## config.mk

```make
export PLATFORM = asap7
export DESIGN_NAME = multicycle_ctrl
export DESIGN_NICKNAME = d
export VERILOG_FILES = /design/src/rtl/riscv_ctrl_pkg.sv /design/src/rtl/multicycle_ctrl_wait.sv /design/src/rtl/multicycle_ctrl.sv
export SDC_FILE = /design/constraint.sdc
export NUM_CORES = 1
export LEC_CHECK = 0
export BUFFER_PORTS_ARGS = -buffer_cell BUFx3_ASAP7_75t_R
export CORE_MARGIN = 0.5
export CORE_UTILIZATION = 50
export CORNER = WC
export CTS_BUF_LIST = BUFx8_ASAP7_75t_R BUFx16f_ASAP7_75t_R
export DETAILED_ROUTE_END_ITERATION = 12
export GPL_TIMING_DRIVEN = 0
export MAX_ROUTING_LAYER = M5
export PLACE_DENSITY = 0.84
export SKIP_LAST_GASP = 1
export SLEW_MARGIN = 20
export SYNTH_ARGS = -nofsm -noshare
export SYNTH_HDL_FRONTEND = slang
export SYNTH_SLANG_ARGS = --single-unit
```

## constraint.sdc

```tcl
# times in ps, capacitances in fF
create_clock -name clk -period 460 [get_ports clk]
set_clock_uncertainty 15 [all_clocks]
set_input_delay 92 -clock clk [delete_from_list [all_inputs] [get_ports clk]]
set_output_delay 92 -clock clk [all_outputs]
set_load 2 [all_outputs]
```

## src/rtl/riscv_ctrl_pkg.sv

```systemverilog
// rtl/riscv_ctrl_pkg.sv - opcodes, controller states and ALU select encodings
// The ALU-control decoder shares the source and aluop encodings defined here.
package riscv_ctrl_pkg;

   localparam logic [6:0] OP_R    = 7'b0110011;
   localparam logic [6:0] OP_ADDI = 7'b0010011;
   localparam logic [6:0] OP_LW   = 7'b0000011;
   localparam logic [6:0] OP_SW   = 7'b0100011;
   localparam logic [6:0] OP_BEQ  = 7'b1100011;

   typedef enum logic [3:0] {
      FETCH, DECODE, EXEC_R, EXEC_I, MEM_ADDR, MEM_RD, MEM_WR,
      WB_ALU, WB_MEM, BRANCH, HALT
   } state_e;

   localparam logic [1:0] SRC_A_PC    = 2'b00;
   localparam logic [1:0] SRC_A_OLDPC = 2'b01;
   localparam logic [1:0] SRC_A_RS1   = 2'b10;

   localparam logic [1:0] SRC_B_RS2   = 2'b00;
   localparam logic [1:0] SRC_B_IMM   = 2'b01;
   localparam logic [1:0] SRC_B_FOUR  = 2'b10;

   localparam logic [1:0] ALUOP_ADD   = 2'b00;
   localparam logic [1:0] ALUOP_SUB   = 2'b01;
   localparam logic [1:0] ALUOP_FUNCT = 2'b10;

endpackage

```

## src/rtl/multicycle_ctrl_wait.sv

```systemverilog
// rtl/multicycle_ctrl_wait.sv - memory wait counter with bus-error timeout
// timeout_o fires on the WAIT_LIMIT-th unacknowledged cycle; an acknowledge on that cycle wins.
module multicycle_ctrl_wait #(
   parameter int unsigned WAIT_LIMIT = 0
) (
   input  logic clk,
   input  logic rst_n,
   input  logic req_i,
   input  logic ready_i,
   output logic timeout_o
);

   localparam int unsigned CW = (WAIT_LIMIT > 1) ? $clog2(WAIT_LIMIT) : 1;
   localparam logic [CW-1:0] LAST = CW'(WAIT_LIMIT - 1);

   logic [CW-1:0] cnt_q, cnt_d;
   logic          stall;

   assign stall = req_i && !ready_i;

   always_comb begin
      cnt_d = '0;
      if (stall) cnt_d = cnt_q + CW'(1);
   end

   always_ff @(posedge clk or negedge rst_n) begin
      if (!rst_n) cnt_q <= '0;
      else        cnt_q <= cnt_d;
   end

   assign timeout_o = (WAIT_LIMIT != 0) && stall && (cnt_q == LAST);

endmodule

```

## src/rtl/multicycle_ctrl.sv

```systemverilog
// rtl/multicycle_ctrl.sv - multi-cycle RV32 subset main controller
// MULTICYCLE_CTRL_PERF_EN adds the cycle_cnt/instret_cnt performance counters.
module multicycle_ctrl
   import riscv_ctrl_pkg::*;
#(
   parameter int unsigned WAIT_LIMIT = 0
`ifdef MULTICYCLE_CTRL_PERF_EN
   , parameter int unsigned CNT_W = 32
`endif
) (
   input  logic       clk,
   input  logic       rst_n,
   input  logic       run,
   input  logic [6:0] opcode,
   input  logic       zero,
   input  logic       mem_ready,
   output logic       mem_req,
   output logic       mem_we,
   output logic       iord,
   output logic       ir_write,
   output logic       pc_write,
   output logic       pc_src,
   output logic [1:0] alu_src_a,
   output logic [1:0] alu_src_b,
   output logic [1:0] aluop,
   output logic       regwrite,
   output logic       memtoreg,
   output logic       retire,
   output logic       illegal,
   output logic       bus_err
`ifdef MULTICYCLE_CTRL_PERF_EN
   , output logic [CNT_W-1:0] cycle_cnt
   , output logic [CNT_W-1:0] instret_cnt
`endif
);

   state_e state_q, state_d;
   logic   illegal_q, illegal_d;
   logic   bus_err_q, bus_err_d;
   logic   fetch_pend_q, fetch_pend_d;
   logic   req, ack, timeout, mem_state;

   // A fetch already on the bus stays requested even if run drops.
   assign mem_state = (state_q == MEM_RD) || (state_q == MEM_WR);
   assign req       = (state_q == FETCH) ? (run || fetch_pend_q) : mem_state;
   assign ack       = req && mem_ready;

   assign mem_req = req && rst_n;
   assign mem_we  = (state_q == MEM_WR) && rst_n;
   assign iord    = mem_state && rst_n;
   assign illegal = illegal_q;
   assign bus_err = bus_err_q;

   multicycle_ctrl_wait #(.WAIT_LIMIT(WAIT_LIMIT)) u_wait (
      .clk       (clk),
      .rst_n     (rst_n),
      .req_i     (req),
      .ready_i   (mem_ready),
      .timeout_o (timeout)
   );

   always_ff @(posedge clk or negedge rst_n) begin
      if (!rst_n) begin
         state_q      <= FETCH;
         illegal_q    <= 1'b0;
         bus_err_q    <= 1'b0;
         fetch_pend_q <= 1'b0;
      end else begin
         state_q      <= state_d;
         illegal_q    <= illegal_d;
         bus_err_q    <= bus_err_d;
         fetch_pend_q <= fetch_pend_d;
      end
   end

   always_comb begin
      state_d      = state_q;
      illegal_d    = illegal_q;
      bus_err_d    = bus_err_q;
      fetch_pend_d = 1'b0;
      ir_write     = 1'b0;
      pc_write     = 1'b0;
      pc_src       = 1'b0;
      alu_src_a    = SRC_A_PC;
      alu_src_b    = SRC_B_RS2;
      aluop        = ALUOP_ADD;
      regwrite     = 1'b0;
      memtoreg     = 1'b0;
      retire       = 1'b0;
      case (state_q)
         FETCH: begin
            alu_src_b = SRC_B_FOUR;
            if (ack) begin
               ir_write = 1'b1;
               pc_write = 1'b1;
               state_d  = DECODE;
            end else if (timeout) begin
               bus_err_d = 1'b1;
               state_d   = HALT;
            end else begin
               fetch_pend_d = req;
            end
         end
         DECODE: begin
            alu_src_a = SRC_A_OLDPC;
            alu_src_b = SRC_B_IMM;
            case (opcode)
               OP_R:         state_d = EXEC_R;
               OP_ADDI:      state_d = EXEC_I;
               OP_LW, OP_SW: state_d = MEM_ADDR;
               OP_BEQ:       state_d = BRANCH;
               default: begin
                  illegal_d = 1'b1;
                  state_d   = HALT;
               end
            endcase
         end
         EXEC_R: begin
            alu_src_a = SRC_A_RS1;
            aluop     = ALUOP_FUNCT;
            state_d   = WB_ALU;
         end
         EXEC_I: begin
            alu_src_a = SRC_A_RS1;
            alu_src_b = SRC_B_IMM;
            state_d   = WB_ALU;
         end
         MEM_ADDR: begin
            alu_src_a = SRC_A_RS1;
            alu_src_b = SRC_B_IMM;
            state_d   = (opcode == OP_LW) ? MEM_RD : MEM_WR;
         end
         MEM_RD: begin
            if (ack) state_d = WB_MEM;
            else if (timeout) begin
               bus_err_d = 1'b1;
               state_d   = HALT;
            end
         end
         MEM_WR: begin
            if (ack) begin
               retire  = 1'b1;
               state_d = FETCH;
            end else if (timeout) begin
               bus_err_d = 1'b1;
               state_d   = HALT;
            end
         end
         WB_ALU: begin
            regwrite = 1'b1;
            retire   = 1'b1;
            state_d  = FETCH;
         end
         WB_MEM: begin
            regwrite = 1'b1;
            memtoreg = 1'b1;
            retire   = 1'b1;
            state_d  = FETCH;
         end
         BRANCH: begin
            alu_src_a = SRC_A_RS1;
            aluop     = ALUOP_SUB;
            pc_write  = zero;
            pc_src    = 1'b1;
            retire    = 1'b1;
            state_d   = FETCH;
         end
         default: state_d = HALT;
      endcase
      // Outputs go quiet the moment reset asserts, not at the next edge.
      if (!rst_n) begin
         ir_write  = 1'b0;
         pc_write  = 1'b0;
         pc_src    = 1'b0;
         alu_src_a = 2'b00;
         alu_src_b = 2'b00;
         aluop     = 2'b00;
         regwrite  = 1'b0;
         memtoreg  = 1'b0;
         retire    = 1'b0;
      end
   end

`ifdef MULTICYCLE_CTRL_PERF_EN
   logic [CNT_W-1:0] cycle_q, instret_q;

   always_ff @(posedge clk or negedge rst_n) begin
      if (!rst_n) begin
         cycle_q   <= '0;
         instret_q <= '0;
      end else if (state_q != HALT) begin
         cycle_q <= cycle_q + CNT_W'(1);
         if (retire) instret_q <= instret_q + CNT_W'(1);
      end
   end

   assign cycle_cnt   = cycle_q;
   assign instret_cnt = instret_q;
`endif

endmodule
```

== After elaboration in Yosys (flattened, before gate mapping) ==
Cells that the tools add are included.

* Register bits after elaboration: 6
* Bits of input ports: 12
* Output and inout port bits: 17
* Word-level logic and storage cells: 65

* Equality and inequality tests: 17
* Multiplexer cells: 28
* Bitwise logic cells: 1
* Reduce and logical (&&, ||, !) cells: 16

{| class="wikitable"
|+ Operators by type and width
! operator !! number
|-
| case mux 4 bit (7 select lines) || 1
|-
| == test 4 x 3 -> 1 bit (second input constant) || 4
|-
| case mux 4 bit (4 select lines) || 1
|-
| == test 7 x 6 -> 1 bit (second input constant) || 2
|-
| 2-to-1 mux 1 bit || 14
|-
| 2-to-1 mux 4 bit || 3
|-
| case mux 2 bit (2 select lines) || 3
|-
| == test 4 x 2 -> 1 bit (second input constant) || 2
|-
| == test 4 bit (second input constant) || 2
|-
| 2-to-1 mux 2 bit || 4
|-
| == test 7 x 2 -> 1 bit (second input constant) || 1
|-
| == test 7 x 5 -> 1 bit (second input constant) || 1
|-
| == test 7 bit (second input constant) || 1
|-
| inequality test 2 bit (second input constant) || 3
|-
| OR reduction 2 bit || 3
|-
| OR reduction 3 bit || 2
|-
| OR reduction 5 bit || 1
|-
| == test 4 x 1 -> 1 bit (second input constant) || 1
|-
| logical AND 1 bit || 4
|-
| zero test 4 bit || 1
|-
| case mux 1 bit (2 select lines) || 2
|-
| OR reduction 4 bit || 1
|-
| AND reduction 3 bit || 1
|-
| logical OR 1 bit || 2
|-
| other kinds (2) || 2
|}

== Longest topological paths before layout ==
Gate-level depths: netlist (run 1).

* Depth in word-level cells: 7
* Depth in mapped cells: 7
* Gate-level depth less buffers: 5

== Modules after synthesis ==
From an unflattened synthesis (run 1), not the netlist that was laid out.

* Cells, all modules: 98
* Area total of the unflattened synthesis: 10.541 µm²

{| class="wikitable"
|+ By module, submodules not included
! module !! times used !! cells an instance !! area an instance (µm²) !! sequential area each (µm²)
|-
| multicycle_ctrl || 1 || 96 || 10.425 || 2.654
|-
| multicycle_ctrl_wait || 1 || 2 || 0.117 || 0.000
|}

== Worst setup path before layout (run 1) ==
OpenSTA, ideal clock, no wires.

* Path kind: register to output
* Start: register state_q[1]
* End: output pc_write
* Data arrival time: 321.9 ps
* Data required time: 353.0 ps
* Path slack: 31.1 ps
* Cell stages (with the launch flop): 7
* Path buffers: 1
* Cell sequence: DFFASRHQNx1 -> BUFx6f -> AND3x4 -> OA21x2 -> OA21x2 -> AND2x4 -> AO21x2

* Word-level cells in the longest chain between the ends: 7
* Elaborated cells between the ends (all ways): 10
* Those cells by class: eq/ne: 3; mux: 4; reduce/logical: 3

{| class="wikitable"
|+ RTL lines
! item !! RTL line !! text
|-
| from (decl) || multicycle_ctrl.sv:37 || <nowiki>state_e state_q, state_d;</nowiki>
|-
| from (signal assigned) || multicycle_ctrl.sv:69 || <nowiki>state_q <= state_d;</nowiki>
|-
| == test 4 x 3 -> 1 bit || multicycle_ctrl.sv:44 || <nowiki>assign mem_state = (state_q == MEM_RD) || (state_q == MEM_WR);</nowiki>
|-
| logical OR 1 bit || multicycle_ctrl.sv:44 ||
|-
| 2-to-1 mux 1 bit || multicycle_ctrl.sv:45 || <nowiki>assign req = (state_q == FETCH) ? (run || fetch_pend_q) : mem_state;</nowiki>
|-
| logical AND 1 bit || multicycle_ctrl.sv:46 || <nowiki>assign ack = req && mem_ready;</nowiki>
|-
| 2-to-1 mux 1 bit || multicycle_ctrl.sv:93 || <nowiki>if (ack) begin</nowiki>
|-
| case mux 1 bit (2 select lines) * || multicycle_ctrl.sv:90 || <nowiki>case (state_q)</nowiki>
|-
| 2-to-1 mux 1 bit * || multicycle_ctrl.sv:171 || <nowiki>if (!rst_n) begin</nowiki>
|-
| to (decl) || multicycle_ctrl.sv:21 || <nowiki>output logic pc_write,</nowiki>
|}

Mark *: on every way between the ends. The rest lies on a longest branch, timed or not.

== Worst setup path in the final report (run 1) ==
* Start: register state_q[1]
* End: output retire

* Word-level cells in the longest chain between the ends: 7
* Elaborated cells between the ends (all ways): 13
* Those cells by class: eq/ne: 5; mux: 4; reduce/logical: 4

{| class="wikitable"
|+ RTL lines
! item !! RTL line !! text
|-
| == test 4 x 3 -> 1 bit (on tied branches) || multicycle_ctrl.sv:44, multicycle_ctrl.sv:90 ||
|-
| logical OR 1 bit || multicycle_ctrl.sv:44 ||
|-
| 2-to-1 mux 1 bit || multicycle_ctrl.sv:45 ||
|-
| logical AND 1 bit || multicycle_ctrl.sv:46 ||
|-
| 2-to-1 mux 1 bit || multicycle_ctrl.sv:141 || <nowiki>if (ack) begin</nowiki>
|-
| case mux 1 bit (2 select lines) * || multicycle_ctrl.sv:90 ||
|-
| 2-to-1 mux 1 bit * || multicycle_ctrl.sv:171 ||
|-
| to (decl) || multicycle_ctrl.sv:28 || <nowiki>output logic retire,</nowiki>
|}

Marks and branches as above.

==> out/qor.csv, run 1 <==
metric,value,unit
netlist_instances,93,
maxCapViolations,0,
initial_core_util,54.1,%
violations,negative setup slack,
rrSetupSlack,56,ps
hold_viol,0,
fin_ws,-49.4,ps
gp_congestion,0.509,
insertion_delay,58,ps
finalCritPeriodShare,111,%
p_leak,240,nW
grt_max_degree,11,
fin_crit,509,ps
grt_pass1_wl,453,µm
cts_buffers,3,
nets,156,
synthArstFlopShare,100,%
ys_seq_area_share,21.7,%
clock_sinks,6,
syn_area_per_cell,0.113,µm²
ant_nets,0,
worstHoldPathType,in -> async,
die_h,5.58,µm
critPathArrivalTime,402,ps
dp_hpwl,182,µm
dieArea,31.1,µm²
crit_start,state_q[1]$_DFFE_PN0P_,
placementRows,16,
synth_commonest_cells,"12 x AND3x1, 9 x INVx1, 7 x OA21x2",
final_util,83.1,%
ys_ff_latch,6,
status,"finished, violations left",
max_freq,1960,MHz
die_width,5.58,µm
m3_usage,26.0,%
critPathBufInv,4,
final_max_slew_viol_count,0,
grt_usage,15.9,%
required,353,ps
ir_worst_vdd,4.37,mV
m2_usage,25.0,%
clkTransAtPathRegs,15,ps
finalSetupViolations,8,
ios,29,
ys_warn_count,1,
cts.htree.levels,1,
cts_tree,built,
cp_max_fo,3,
worstSetupPathType,reg -> out,
tightestPinTransition,81.7,ps
synth_top_area_share,21.7,%
ys_types,34,
clk_path_buf_depth,2,
holdWs,12.5,ps
start_kind,flip-flop,
cts_root_buffer,BUFx8,
path_cells,BUFx6f -> BUFx3 -> BUFx6f -> AND2x2 -> AND3x1 -> OA21x2 -> OR2x2 -> BUFx3,
port-buffer-count,27,
critical_path.top_delay_family,buffers and inverters,
slew-limit-headroom,74.5,%
coreArea,19.4,µm²
grt_pass1_vias,1042,
synth_area_leader_cell,DFFASRHQNx1,
dp.cells,157,
first_iter_violations,34,
p_total,0.168,mW
use_m4,1.91,%
antenna_cells,0,
first_pass_iters,4,
vias_per_cell,6.29,
rr_startpoint,state_q[1]$_DFFE_PN0P_,
area_delta_synth_final,53.8,%
gr-total-overflow,0,
endpoint_kind,output port,
power.density,10400,nW/µm²
syn-cell-area,10.5,µm²
regToRegEndpoint,state_q[2]$_DFFE_PN0P_,
cp_slowest_stage_delay,90,ps
rsz0062_at_grt,yes,
ys.flop_type,DFFASRHQNx1,
wirelength,273,µm
r2r_cells,8,
worst_path_max_delay_cell,DFFASRHQNx1,
num_vias,1095,
stdcell_count,174,
drive_gt1_share,58.5,%
drc,0,
fin_tns_setup,-226,ps
grt_busiest_layer,M3,
synthTopCellsByArea,"DFFASRHQNx1 22%, AND3x1 10%, OA21x2 6.8%",
wl_per_cell,1.57,µm
synth.most_common_cell,AND3x1,
routing by layer:
metal  vias up  wire, µm  share of wire (%)
M1         407         -                  -
M2         587        94                 34
M3          77       145                 53
M4          24        16                5.9
M5           0        17                6.2
M6           0         0                  0
M7           -         0                  0
worst register-to-register path: stages (launching register included):
cell and delay, ps:
DFFASRHQNx1 90, BUFx6f 36, BUFx6f 28, XNOR2x1 23, NOR2x1 26, OA21x2 42, BUFx2 39, NOR2x2 25
AO221x2 48
stage by stage:
stage	setup slack (ps)	instance area [µm²]
6_report	-49.4	16.1
5_1_grt	-58.8	16.1
4_1_cts	-48.1	16.0
3_5_place_dp	0.716	14.0
3_3_place_gp	0.904	14.0
2_1_floorplan	31.1	10.7
placed cells by master (no fill, tap or decap), drive strengths merged, types with 2 or more instances in the layout:
| master | netlist | layout |
|---|---|---|
| AOI211 | 2 | 2 |
| OA211 | 2 | 2 |
| AND3 | 13 | 13 |
| NOR2 | 4 | 4 |
| AO221 | 2 | 2 |
| INV | 11 | 11 |
| TIEHI | 1 | 6 |
| BUF | 10 | 54 |
| OA21 | 7 | 7 |
| OR2 | 4 | 4 |
| OR3 | 4 | 4 |
| AND2 | 7 | 7 |
| NAND2 | 3 | 3 |
| OR4 | 2 | 2 |
| AND4 | 3 | 3 |
| DFFASRHQN | 6 | 6 |
| AO21 | 5 | 5 |
layout make-up:
| class | count | area, µm² |
|---|---|---|
| fill | 94 | 3.27 |
| multi-input combinational | 64 | 6.93 |
| sequential | 6 | 2.27 |
| tie | 7 | 0.306 |
| buffer | 9 | 0.875 |
| tap | 32 | 0.933 |
| timing repair buffer | 42 | 3.73 |
| clock buffer | 3 | 0.525 |
| inverter | 11 | 0.525 |
state kept, by name, indices dropped and copies added, names as in the netlist:
register and cells:
state_q 4, fetch_pend_q 1, illegal 1
timing repair:
item / in CTS / in global routing
hold buffers: 0 / 0
resized for setup: 8 / 0
pin swaps: 1 / 1
setup endpoints to repair: 9 / 9
setup buffers: 14 / 1
worst max path at each step:
stage / cells after the start / end
floorplan: 6 / pc_write
global placement: 7 / pc_write
detailed placement: 7 / pc_write
CTS: 8 / pc_write
global route: 8 / pc_write
finish: 8 / retire
cell families (layout without fill, tap and decap cells):
| group | count (synthesis) | after routing | synth area share (%) |
|---|---|---|---|
| XOR/XNOR | 1 | 1 | 1.67 |
| AO/OA/AOI/OAI | 20 | 20 | 21.9 |
| other | 2 | 7 | 0.836 |
| AND/OR/NAND/NOR | 43 | 43 | 40.3 |
| buffers and inverters | 21 | 65 | 13.6 |
| flip-flops | 6 | 6 | 21.7 |
power breakdown:
part	switching, mW	internal [mW]	leakage [nW]
clock	0.00487	0.0172	9.90
combinational	0.0574	0.0669	216
sequential	0.00322	0.0181	14.6
No activity file was read; power rests on OpenSTA's default activity.
==> run 2: changes to the inputs <==
--- a/config.mk
+++ b/config.mk
@@ -14,6 +14,7 @@
 export GPL_TIMING_DRIVEN = 0
 export MAX_ROUTING_LAYER = M5
 export PLACE_DENSITY = 0.84
+export RECOVER_POWER = 100
 export SKIP_LAST_GASP = 1
 export SLEW_MARGIN = 20
 export SYNTH_ARGS = -nofsm -noshare
==> out/qor.csv, run 2 (synthesized netlist as in run 1, its figures left out) <==
metric,value,unit,change
dp_hpwl,182,µm,unchanged
drive_gt1_share,57.7,%,-0.70 points
endpoint_kind,output port,,
grt_pass1_wl,453,µm,unchanged
post-place-ws,0.716,ps,unchanged
antenna_cells,0,,unchanged
finalSetupViolations,8,,unchanged
critPathBufInv,4,,unchanged
final_cell_mix,"24 x BUFx3, 20 x BUFx2, 10 x AND3x1",,
cts_tree,built,,
rsz0062_at_grt,yes,,
final_max_slew_viol_count,0,,unchanged
clkTransAtPathRegs,15,ps,about the same
cp_max_fo,3,,unchanged
largest_reg_flops,4,,unchanged
drt-m2-wl,97,µm,+3.2%
final_util,82.7,%,-0.45 points
grt_pass1_vias,1042,,unchanged
ir_worst_vdd,4.33,mV,-1.0%
fin_tns_setup,-227,ps,-1.52 ps
required,353,ps,about the same
power.density,10400,nW/µm²,-0.28%
ant_nets,0,,unchanged
port-buffer-count,27,,unchanged
tightestPinTransition,82.6,ps,+0.852 ps
cp_slowest_stage_delay,90,ps,about the same
layout_commonest_cell,BUFx3,,
wl_m3,144,µm,-0.69%
slew-limit-headroom,74.2,%,-0.27 points
first_iter_violations,15,,-56%
num_vias,1075,,-1.8%
p_total,0.167,mW,-0.82%
crit_start,state_q[1]$_DFFE_PN0P_,,
gr-total-overflow,0,,unchanged
finalCritPeriodShare,111,%,about the same
coreArea,19.4,µm²,unchanged
largest_register,state_q,,
clock_sinks,6,,unchanged
grt_usage,15.9,%,unchanged
placementRows,16,,unchanged
r2r_cells,8,,unchanged
rr_startpoint,state_q[1]$_DFFE_PN0P_,,
nets,156,,unchanged
maxCapViolations,0,,unchanged
wl_per_cell,1.57,µm,unchanged
grt_max_degree,11,,unchanged
die_width,5.58,µm,unchanged
path_cells,BUFx6f -> BUFx3 -> BUFx6f -> AND2x2 -> AND3x1 -> OA21x2 -> OR2x2 -> BUFx3,,
ios,29,,unchanged
dieArea,31.1,µm²,unchanged
area_delta_synth_final,52.9,%,
insertion_delay,58,ps,about the same
worst_path_max_delay_cell,DFFASRHQNx1,,
violations,negative setup slack,,
routed-wl-m4,15,µm,-6.3%
critPathArrivalTime,403,ps,about the same
start_kind,flip-flop,,
cts_buffers,3,,unchanged
die_h,5.58,µm,unchanged
holdWs,12.3,ps,-0.236 ps
cts.htree.levels,1,,unchanged
wirelength,273,µm,unchanged
max_freq,1960,MHz,about the same
fin_ws,-49.7,ps,-0.364 ps
rrSetupSlack,47,ps,-9 ps
cts_root_buffer,BUFx8,,
initial_core_util,54.1,%,unchanged
clk_path_buf_depth,2,,unchanged
worstSetupPathType,reg -> out,,
gp_congestion,0.509,,unchanged
cp.depth,8,,unchanged
fillerInstances,97,,+3.2%
worstHoldPathType,in -> async,,
p_leak,237,nW,-1.3%
fin_crit,510,ps,+0.364 ps
vias_per_cell,6.18,,-1.8%
regToRegEndpoint,state_q[2]$_DFFE_PN0P_,,
drc,0,,unchanged
status,"finished, violations left",,
first_pass_iters,4,,unchanged
critical_path.top_delay_family,buffers and inverters,,
hold_viol,0,,unchanged
-- run 2: worst reg2reg max path: cells and delay by family (launching register included) --
family | cells | stage delay, ps
flip-flops | 1 | 90
buffers and inverters | 3 | 101
AO/OA/AOI/OAI | 2 | 95
AND/OR/NAND/NOR | 2 | 58
XOR/XNOR | 1 | 23
-- run 2: power breakdown --
group          leakage, nW  switching [mW]  internal (mW)
registers             14.6         0.00324         0.0181
clock network         9.90         0.00495         0.0172
logic                  213          0.0564         0.0664
-- run 2: final cells by class --
cell class,count,area (µm²),area share (%)
plain buffers,9,0.875,5.46
clock buffers,3,0.525,3.28
inverters,11,0.525,3.28
multi-input cells,64,6.87,42.9
flip-flops and latches,6,2.27,14.2
well taps,32,0.933,5.83
tie cells,7,0.306,1.91
repair buffers,42,3.70,23.1
-- run 2: metrics by stage --
stage,area (µm²),std cells
floorplan,10.7,98
global placement,14.0,157
detailed placement,14.0,157
CTS,16.0,173
global route,16.0,174
finish,16.0,174
-- run 2: how the worst max path moves through the flow --
stage | end | slack, ps
after floorplan | pc_write | 31
after global placement | pc_write | 0.9
after detailed placement | pc_write | 0.7
after CTS | pc_write | -48
after global routing | pc_write | -59
final | retire | -50
-- run 2: layer usage --
layer	vias up	global-route usage (%)	part of all wire (%)
M6	0	-	0
M5	0	6.39	5.5
M2	581	25.0	36
M7	-	-	0
M1	407	-	-
M3	63	26.0	53
M4	24	1.91	5.5
-- run 2: repair_timing --
item,CTS,global route
pin swaps,1,1
resized for setup,8,0
setup endpoints to repair,9,9
setup buffers,14,1
hold buffers,0,0
==> run 3: changes to the inputs <==
--- a/config.mk
+++ b/config.mk
@@ -9,12 +9,11 @@
 export CORE_MARGIN = 0.5
 export CORE_UTILIZATION = 50
 export CORNER = WC
-export CTS_BUF_LIST = BUFx8_ASAP7_75t_R BUFx16f_ASAP7_75t_R
+export CTS_CLUSTER_DIAMETER = 15
 export DETAILED_ROUTE_END_ITERATION = 12
 export GPL_TIMING_DRIVEN = 0
 export MAX_ROUTING_LAYER = M5
 export PLACE_DENSITY = 0.84
-export RECOVER_POWER = 100
 export SKIP_LAST_GASP = 1
 export SLEW_MARGIN = 20
 export SYNTH_ARGS = -nofsm -noshare
==> out/qor.csv, run 3 (synthesized netlist as in run 1, its figures left out) <==
metric,value,unit,change
worst_path_max_delay_cell,DFFASRHQNx1,,
first_pass_iters,3,,-1
cts_root_buffer,BUFx2,,
vias_per_cell,6.14,,-0.57%
regToRegEndpoint,state_q[2]$_DFFE_PN0P_,,
start_kind,flip-flop,,
gp_congestion,0.509,,unchanged
drive_gt1_share,59.4,%,+1.7 points
grt_max_degree,11,,unchanged
crit_end,pc_write,,
finalCritPeriodShare,110,%,-0.67 points
rrSetupSlack,23,ps,-24 ps
ios,29,,unchanged
final_max_slew_viol_count,0,,unchanged
holdWs,13.8,ps,+1.49 ps
ant_nets,0,,unchanged
num_vias,1075,,unchanged
die_h,5.58,µm,unchanged
critPathArrivalTime,400,ps,-3 ps
worstHoldPathType,in -> async,,
drc,0,,unchanged
status,"finished, violations left",,
first_iter_violations,7,,-8
crit_start,state_q[1]$_DFFE_PN0P_,,
insertion_delay,54,ps,-4 ps
cts.htree.levels,1,,unchanged
dp.cells,157,,unchanged
cts_buffers,3,,unchanged
p_total,0.162,mW,-2.7%
final_cell_mix,"21 x BUFx3, 18 x BUFx2, 15 x BUFx6f",,
nets,157,,+0.64%
max_freq,1970,MHz,+0.61%
maxCapViolations,0,,unchanged
endpoint_kind,output port,,
clkTransAtPathRegs,22,ps,+7 ps
hold_buffers,0,,unchanged
worstSetupPathType,reg -> out,,
rr_startpoint,state_q[1]$_DFFE_PN0P_,,
clock_sinks,6,,unchanged
fin_ws,-46.7,ps,+3.08 ps
dieArea,31.1,µm²,unchanged
initial_core_util,54.1,%,unchanged
area_delta_synth_final,59.1,%,
gr-total-overflow,0,,unchanged
rsz0062_at_grt,yes,,
ir_worst_vdd,4.64,mV,+7.4%
grt_pass1_vias,1054,,+1.2%
die_width,5.58,µm,unchanged
largest_register,state_q,,
violations,negative setup slack,,
grt_usage,16.7,%,+0.77 points
post-place-ws,0.716,ps,unchanged
cts_tree,built,,
fillerInstances,91,,-6.2%
port-buffer-count,27,,unchanged
fin_crit,507,ps,-3.08 ps
layout_commonest_cell,BUFx3,,
coreArea,19.4,µm²,unchanged
hold_viol,0,,unchanged
dp_hpwl,182,µm,unchanged
largest_reg_flops,4,,unchanged
final_util,86.0,%,+3.3 points
antenna_cells,0,,unchanged
stdcell_count,175,,+0.57%
r2r_cells,8,,unchanged
grt_pass1_wl,471,µm,+4.0%
p_leak,269,nW,+13%
cp_slowest_stage_delay,92,ps,+3 ps
clk_path_buf_depth,2,,unchanged
slew-limit-headroom,74.6,%,+0.38 points
finalSetupViolations,7,,-1
wl_per_cell,1.62,µm,+3.4%
required,353,ps,about the same
wirelength,284,µm,+4.0%
tightestPinTransition,81.4,ps,-1.21 ps
path_cells,BUFx6f -> AND3x4 -> OA21x2 -> OA21x2 -> AND2x4 -> AO21x2 -> BUFx6f,,
power.density,9730,nW/µm²,-6.5%
cp_max_fo,4,,+1
placementRows,16,,unchanged
## run 3: cell types whose count changed in the layout (fill, tap and decap cells not counted)
cell | previous run | this run
INVx1 | 9 | 8
NOR2x1 | 4 | 3
AND2x4 | 3 | 5
BUFx3 | 24 | 21
AND3x2 | 1 | 0
AND2x2 | 4 | 2
BUFx4f | 0 | 1
BUFx8 | 3 | 0
AND3x4 | 2 | 3
BUFx6f | 7 | 15
NOR2x2 | 0 | 1
BUFx2 | 20 | 18
INVx2 | 1 | 2
## run 3: how the worst min path moves through the flow
stage,startpoint,end,slack [ps],cells past startpoint
6_report,rst_n,fetch_pend_q$_DFF_PN0_,14,1
5_1_grt,rst_n,fetch_pend_q$_DFF_PN0_,13,1
4_1_cts,rst_n,fetch_pend_q$_DFF_PN0_,16,1
3_5_place_dp,rst_n,fetch_pend_q$_DFF_PN0_,73,1
3_3_place_gp,rst_n,fetch_pend_q$_DFF_PN0_,73,1
2_1_floorplan,rst_n,fetch_pend_q$_DFF_PN0_,49,0
## run 3: stage by stage
step                      cell area [µm²]  setup TNS (ps)
after floorplan                      10.7               0
after global placement               14.0               0
after detailed placement             14.0               0
after CTS                            16.2            -168
after global routing                 16.7            -265
final                                16.7            -198
## run 3: area by class of cell
type                            instances  area (µm²)  share of cell area, %
Tie cell                                7       0.306                   1.84
Sequential cell                         6        2.27                   13.7
Tap cell                               32       0.933                   5.60
Timing Repair Buffer                   44        4.36                   26.2
Buffer                                  8       0.875                   5.25
Inverter                               11       0.539                   3.24
Clock buffer                            3       0.219                   1.31
Multi-Input combinational cell         64        7.14                   42.9
## run 3: routing by layer
| layer | wire [µm] | part of all wire (%) | track usage [%] |
|---|---|---|---|
| M7 | 0 | 0 | - |
| M6 | 0 | 0 | - |
| M5 | 17 | 6.0 | 6.85 |
| M4 | 18 | 6.3 | 2.21 |
| M3 | 148 | 52 | 27.0 |
| M2 | 100 | 35 | 26.3 |
## run 3: what timing repair did
action	4_1_cts	5_1_grt
pin swaps	7	1
setup buffers	12	5
endpoints found under the setup margin	8	9
hold endpoints to repair	0	0
gates resized for setup	22	1
## run 3: report_power, final
group	internal [mW]	total, mW	switching [mW]
logic	0.0714	0.131	0.0591
registers	0.0180	0.0216	0.00352
clock network	0.00515	0.00965	0.00450
total	0.0946	0.162	0.0671
## run 3: critical path: cells and delay by family, from the launching register on
family,cells,cell delay (ps)
flops,1,92
simple gates,2,76
buf+inv,2,65
compound gates,3,110
